$ cat src/rtl/if_id_hazard_stage_if.sv
// Bundles the fetch-side inputs, ID/EX feedback and decode-side outputs of the IF/ID stage.
// The master drives fetch and hazard inputs. The slave is the stage itself.
interface if_id_hazard_stage_if #(
  parameter int N     = 32,
  parameter int CNT_W = 16
);
  logic             enable;
  logic [N-1:0]     pc_i;
  logic [N-1:0]     pc4_i;
  logic [N-1:0]     instr_i;
  logic             id_ex_mem_read;
  logic [4:0]       id_ex_rd;
  logic             redirect;
  logic [N-1:0]     pc_o;
  logic [N-1:0]     pc4_o;
  logic [N-1:0]     instr_o;
  logic             valid_o;
  logic             pc_write;
  logic             bubble;
  logic [1:0]       state_o;
  logic [CNT_W-1:0] stall_cnt;
  logic [CNT_W-1:0] flush_cnt;

  modport master (
    output enable, pc_i, pc4_i, instr_i, id_ex_mem_read, id_ex_rd, redirect,
    input  pc_o, pc4_o, instr_o, valid_o, pc_write, bubble, state_o, stall_cnt, flush_cnt
  );

  modport slave (
    input  enable, pc_i, pc4_i, instr_i, id_ex_mem_read, id_ex_rd, redirect,
    output pc_o, pc4_o, instr_o, valid_o, pc_write, bubble, state_o, stall_cnt, flush_cnt
  );
endinterface

$ cat src/rtl/if_id_hazard_stage.sv
// IF/ID pipeline register with load-use stall detection, redirect flush sequencing,
// and saturating stall/flush event counters.
module if_id_hazard_stage #(
  parameter int             N         = 32,
  parameter int             FLUSH_CYC = 1,
  parameter int             CNT_W     = 16,
  parameter logic [N-1:0]   NOP       = 'h13
) (
  input logic                 clk,
  input logic                 reset,
  if_id_hazard_stage_if.slave bus
);

  typedef enum logic [1:0] {RUN = 2'd0, FLUSH = 2'd1} state_t;

  localparam logic [3:0] FLUSH_LOAD = 4'(FLUSH_CYC - 1);

  state_t           state_reg, state_next;
  logic [3:0]       flush_ctr_reg, flush_ctr_next;
  logic [N-1:0]     pc_reg, pc_next;
  logic [N-1:0]     pc4_reg, pc4_next;
  logic [N-1:0]     instr_reg, instr_next;
  logic             valid_reg, valid_next;
  logic [CNT_W-1:0] stall_cnt_reg, stall_cnt_next;
  logic [CNT_W-1:0] flush_cnt_reg, flush_cnt_next;
  logic [1:0]       rs_match;
  logic             hazard;

  // rs1 sits at [19:15], rs2 at [24:20]
  genvar gi;
  for (gi = 0; gi < 2; gi++) begin : g_rs_match
    assign rs_match[gi] = (instr_reg[15 + 5*gi +: 5] == bus.id_ex_rd);
  end

  assign hazard = valid_reg & bus.id_ex_mem_read & (bus.id_ex_rd != 5'd0) & (|rs_match);

  always_ff @(posedge clk) begin
    if (!reset) begin
      state_reg     <= RUN;
      flush_ctr_reg <= 4'd0;
      pc_reg        <= '0;
      pc4_reg       <= '0;
      instr_reg     <= NOP;
      valid_reg     <= 1'b0;
      stall_cnt_reg <= '0;
      flush_cnt_reg <= '0;
    end else begin
      state_reg     <= state_next;
      flush_ctr_reg <= flush_ctr_next;
      pc_reg        <= pc_next;
      pc4_reg       <= pc4_next;
      instr_reg     <= instr_next;
      valid_reg     <= valid_next;
      stall_cnt_reg <= stall_cnt_next;
      flush_cnt_reg <= flush_cnt_next;
    end
  end

  always_comb begin
    state_next     = state_reg;
    flush_ctr_next = flush_ctr_reg;
    pc_next        = pc_reg;
    pc4_next       = pc4_reg;
    instr_next     = instr_reg;
    valid_next     = valid_reg;
    stall_cnt_next = stall_cnt_reg;
    flush_cnt_next = flush_cnt_reg;
    if (bus.enable) begin
      if (bus.redirect) begin
        state_next     = FLUSH;
        flush_ctr_next = FLUSH_LOAD;
        pc_next        = bus.pc_i;
        pc4_next       = bus.pc4_i;
        instr_next     = NOP;
        valid_next     = 1'b0;
        if (flush_cnt_reg != '1) flush_cnt_next = flush_cnt_reg + 1'b1;
      end else if (hazard) begin
        if (stall_cnt_reg != '1) stall_cnt_next = stall_cnt_reg + 1'b1;
      end else if (state_reg == FLUSH && flush_ctr_reg != 4'd0) begin
        flush_ctr_next = flush_ctr_reg - 4'd1;
        pc_next        = bus.pc_i;
        pc4_next       = bus.pc4_i;
        instr_next     = NOP;
        valid_next     = 1'b0;
      end else begin
        // The edge that leaves FLUSH captures the fetch stream, so invalid time is FLUSH_CYC cycles
        state_next     = RUN;
        pc_next        = bus.pc_i;
        pc4_next       = bus.pc4_i;
        instr_next     = bus.instr_i;
        valid_next     = 1'b1;
      end
    end
  end

  always_comb begin
    bus.pc_write = 1'b0;
    bus.bubble   = 1'b0;
    if (bus.enable) begin
      if (bus.redirect) begin
        bus.pc_write = 1'b1;
        bus.bubble   = 1'b1;
      end else if (hazard) begin
        bus.bubble   = 1'b1;
      end else begin
        bus.pc_write = 1'b1;
      end
    end
  end

  assign bus.pc_o      = pc_reg;
  assign bus.pc4_o     = pc4_reg;
  assign bus.instr_o   = instr_reg;
  assign bus.valid_o   = valid_reg;
  assign bus.state_o   = state_reg;
  assign bus.stall_cnt = stall_cnt_reg;
  assign bus.flush_cnt = flush_cnt_reg;

endmodule

$ cat src/flat_wrapper.sv
// flat-port wrapper written by rule: the top's interface ports become plain ports
module if_id_hazard_stage_flat 
#(
  parameter int             N         = 32,
  parameter int             FLUSH_CYC = 1,
  parameter int             CNT_W     = 16,
  parameter logic [N-1:0]   NOP       = 'h13
)
  (clk, reset, bus_enable, bus_pc_i, bus_pc4_i, bus_instr_i, bus_id_ex_mem_read, bus_id_ex_rd, bus_redirect, bus_pc_o, bus_pc4_o, bus_instr_o, bus_valid_o, bus_pc_write, bus_bubble, bus_state_o, bus_stall_cnt, bus_flush_cnt);
  if_id_hazard_stage_if #(.N(N), .CNT_W(CNT_W)) bus_i ();
  input logic clk;
  input logic reset;
  input wire logic [$bits(bus_i.enable)-1:0] bus_enable;
  input wire logic [$bits(bus_i.pc_i)-1:0] bus_pc_i;
  input wire logic [$bits(bus_i.pc4_i)-1:0] bus_pc4_i;
  input wire logic [$bits(bus_i.instr_i)-1:0] bus_instr_i;
  input wire logic [$bits(bus_i.id_ex_mem_read)-1:0] bus_id_ex_mem_read;
  input wire logic [$bits(bus_i.id_ex_rd)-1:0] bus_id_ex_rd;
  input wire logic [$bits(bus_i.redirect)-1:0] bus_redirect;
  output wire logic [$bits(bus_i.pc_o)-1:0] bus_pc_o;
  output wire logic [$bits(bus_i.pc4_o)-1:0] bus_pc4_o;
  output wire logic [$bits(bus_i.instr_o)-1:0] bus_instr_o;
  output wire logic [$bits(bus_i.valid_o)-1:0] bus_valid_o;
  output wire logic [$bits(bus_i.pc_write)-1:0] bus_pc_write;
  output wire logic [$bits(bus_i.bubble)-1:0] bus_bubble;
  output wire logic [$bits(bus_i.state_o)-1:0] bus_state_o;
  output wire logic [$bits(bus_i.stall_cnt)-1:0] bus_stall_cnt;
  output wire logic [$bits(bus_i.flush_cnt)-1:0] bus_flush_cnt;
  assign bus_i.enable = bus_enable;
  assign bus_i.pc_i = bus_pc_i;
  assign bus_i.pc4_i = bus_pc4_i;
  assign bus_i.instr_i = bus_instr_i;
  assign bus_i.id_ex_mem_read = bus_id_ex_mem_read;
  assign bus_i.id_ex_rd = bus_id_ex_rd;
  assign bus_i.redirect = bus_redirect;
  assign bus_pc_o = bus_i.pc_o;
  assign bus_pc4_o = bus_i.pc4_o;
  assign bus_instr_o = bus_i.instr_o;
  assign bus_valid_o = bus_i.valid_o;
  assign bus_pc_write = bus_i.pc_write;
  assign bus_bubble = bus_i.bubble;
  assign bus_state_o = bus_i.state_o;
  assign bus_stall_cnt = bus_i.stall_cnt;
  assign bus_flush_cnt = bus_i.flush_cnt;
  if_id_hazard_stage #(.N(N), .FLUSH_CYC(FLUSH_CYC), .CNT_W(CNT_W), .NOP(NOP)) u_core (.clk(clk), .reset(reset), .bus(bus_i));
endmodule
$ cat config.mk
export PLATFORM = ihp-sg13g2
export DESIGN_NAME = if_id_hazard_stage_flat
export DESIGN_NICKNAME = d
export VERILOG_FILES = /design/src/rtl/if_id_hazard_stage_if.sv /design/src/rtl/if_id_hazard_stage.sv /design/src/flat_wrapper.sv
export SDC_FILE = /design/constraint.sdc
export NUM_CORES = 1
export LEC_CHECK = 0
export ABC_AREA = 1
export ABC_CLOCK_PERIOD_IN_PS = 1700
export BUFFER_PORTS_ARGS = -buffer_cell sg13g2_buf_2
export CAP_MARGIN = 20
export CORE_MARGIN = 20
export CORE_UTILIZATION = 31
export CTS_CLUSTER_DIAMETER = 100
export DETAILED_ROUTE_END_ITERATION = 8
export PLACE_DENSITY = 0.67
export SLEW_MARGIN = 20
export SYNTH_ARGS = -nofsm -noshare
export SYNTH_HDL_FRONTEND = slang
export SYNTH_SLANG_ARGS = --single-unit
$ cat constraint.sdc
create_clock -name clk -period 1.7 [get_ports clk]
set_clock_uncertainty 0.05 [all_clocks]
set_input_delay 0.17 -clock clk [delete_from_list [all_inputs] [get_ports clk]]
set_output_delay 0.17 -clock clk [all_outputs]
set_load 0.02 [all_outputs]
==> qor.txt <==
Synth warn = 1
Final #Nets = 1395
Grt total ovfl = 0
Share of post-route cells with drive strength above 1 = 30.1%
DRC violations left = 0
P&R area growth vs syn = 64.7%
Gr usage total = 7.56%
Antenna violations before repair = 1
CTS Root Cell = buf_8
Worst setup margin = -0.00161 ns
I/O pin count = 239
Simple-gate portion of the synthesized area = 15.1%
Fin crit share = 100%
Final Non-Filler Cells = 1294
Tap Cells = 0
Lkg Pwr = 1.20 µW
Sequential fraction of the synthesis area = 57.8%
Post-synthesis mux area share = 0%
Max_cap viols = 0
Status = finished, violations left
Remaining antenna violation count = 0
Max-slew violations = 0
CTS Sinks = 134
Final setup fails = 1
WP data required = 1.48 ns
Final min period = 1.70 ns
Complex-gate fraction of the synthesized area = 15.2%
Post-synthesis instance total = 693
Critical path arrival = 1.48 ns
CTS tree = done
Floorplan core area = 35400 µm²
Unique cell type count in the Yosys netlist = 28
First-pass GRT wire length = 46900 µm
Max clock buf depth = 3
PortBufs = 237
Placed cell count = 1118
Critical path class = reg2out
Initial core utilization = 32.1%
Achievable Freq = 0.588 GHz
Diode count = 0
Yosys reg bits = 134
HPWL after DPL = 22000 µm
Worst path max stage delay = 0.19 ns
Cell Rows = 49
Per-cell routed wire length = 24.2 µm
Startpoint types = register
Dpl ws = -0.0500 ns
Clk Latency, worst-skew pair = 0.36 ns
Hold Crit Class = in2reg
Vias in the first global route = 6593
Peak supply drop = 10.4 mV
Violated checks = fanout limit, setup timing
Max-fanout violation count = 1
CTS Buf Count = 49
Die Width = 231 µm
Crit end category = output port
Largest family of logic cells by synthesized area = compound AO/OA/AOI/OAI gates
Final number of hold-violating endpoints = 0
DIE HEIGHT = 231 µm
DR pass1 iterations = 4
Setup TNS = -0.00161 ns
Worst path slowest cell = dfrbpq_2
Worst-path clk slew = 0.03 ns
Cell Chain, Critical Path = xor2_1 > nor2_1 > nand4_1 > nand2_1 > nand4_1 > nand2b_1 > nand2_2 > buf_8 > buf_16 > inv_8 > buf_16
RSZ-0062 raised after global routing = yes
PD cells = 499 nW/µm²
Slew margin rel. = 88.3%
Drt total wl = 31300 µm
Initial DRC count = 283
Worst Tran Pin Value = 0.294 ns
Via/cell ratio = 4.98
H-tree Lvls = 5
Die ar. = 53600 µm²
GP Congestion = 0.616
Xor and xnor area share after synthesis = 3.96%
Worst-path maximum fanout = 2
Vias = 6445
Largest net degree at the start of global routing = 17
Mapped cell area = 11400 µm²
Syn_area_per_cell = 16.4 µm²
## Yosys cell counts, drive strengths merged
| master | instances | area [µm²] |
|---|---|---|
| dfrbpq | 134 | 6560 |
| inv | 92 | 523 |
| nor2 | 92 | 711 |
| o21ai | 79 | 717 |
| a21oi | 77 | 699 |
| nand2 | 51 | 385 |
| buf | 44 | 368 |
| nand3 | 32 | 290 |
| a22oi | 29 | 315 |
| xnor2 | 26 | 377 |
| nor3 | 11 | 143 |
| nand2b | 8 | 72.6 |
| nand4 | 7 | 76.2 |
| xor2 | 5 | 72.6 |
| and2 | 2 | 18.1 |
| nor2b | 1 | 9.07 |
| nor4 | 1 | 10.9 |
| tiehi | 1 | 7.26 |
| tielo | 1 | 7.26 |
## cells in the final DEF, fill, tap and decap left out, types with 53 or more instances in the layout
cell type and count:
tiehi 134, buf_1 74, inv_1 91, o21ai_1 79, nor2_1 78, buf_2 255, dlygate4sd3_1 97, buf_8 53
a21oi_1 72, dfrbpq_1 122
## path summary, 6_finish.rpt
kind	slack, ns	cells past startpoint	end	start
worst max register to register	0.02	13	u_core.bus.flush_cnt[5]	u_core.bus.flush_cnt[1]
worst min-delay path	0.06	4	u_core.bus.flush_cnt[14]	bus_redirect
worst max-delay path	-0.002	11	bus_pc_write	u_core.bus.instr_o[22]
worst min register to register	0.23	2	u_core.bus.pc_o[11]	u_core.bus.pc_o[11]
## per-stage QoR
step           area (µm²)  util (%)  hold WS [ns]  power [µW]
5_1_grt             18700      52.9        0.0671        9640
6_report            18700      52.9        0.0629        9340
3_5_place_dp        15000      42.4         0.228        5170
3_3_place_gp        15000      42.4         0.224        5160
4_1_cts             18200      51.6        0.0458        9340
2_1_floorplan       12400         -         0.244        4850
## critical path, delay by kind of cell, from the launching register on
family	cells	cell delay, ns
buffers and inverters	4	0.24
xor gates and xnor gates	1	0.10
DFF	1	0.19
and+or+nand+nor	6	0.59
## power by group
part           internal, µW  switching (µW)  total (µW)
Combinational           411             432         843
Sequential             4440            57.3        4500
Clock                  2800            1190        3990
## repair_timing
action | in CTS | in global routing
pin swaps | 2 | 16
gates resized for setup | 11 | 64
hold buffers | 97 | 0
cloned | 0 | 0
endpoints found under the setup margin | 14 | 128
endpoints found under the hold margin | 96 | 0
setup buffers | 12 | 16
## area by class of cell
type	count	area (µm²)
Fill cell	1937	16700
Sequential cell	134	6590
Timing Repair Buffer	456	5120
Multi-Input combinational cell	421	3950
Clock buffer	50	1510
Tie cell	135	980
Inverter	92	539
Clock inverter	6	32.7
## cells by family (layout without fill, tap and decap cells)
group,after synthesis,after routing
simple gates,205,205
xor+xnor,31,31
other cells,2,135
buf+inv,136,604
flops,134,134
compound gates,185,185
## layer usage
metal | routed length (µm) | global-route usage [%] | vias to the layer above
Metal3 | 13900 | 12.4 | 131
Metal5 | 21 | 0 | -
Metal4 | 707 | 0 | 2
Metal2 | 16600 | 18.5 | 2872
Metal1 | - | - | 3440
(Power assumes the default switching activity.)
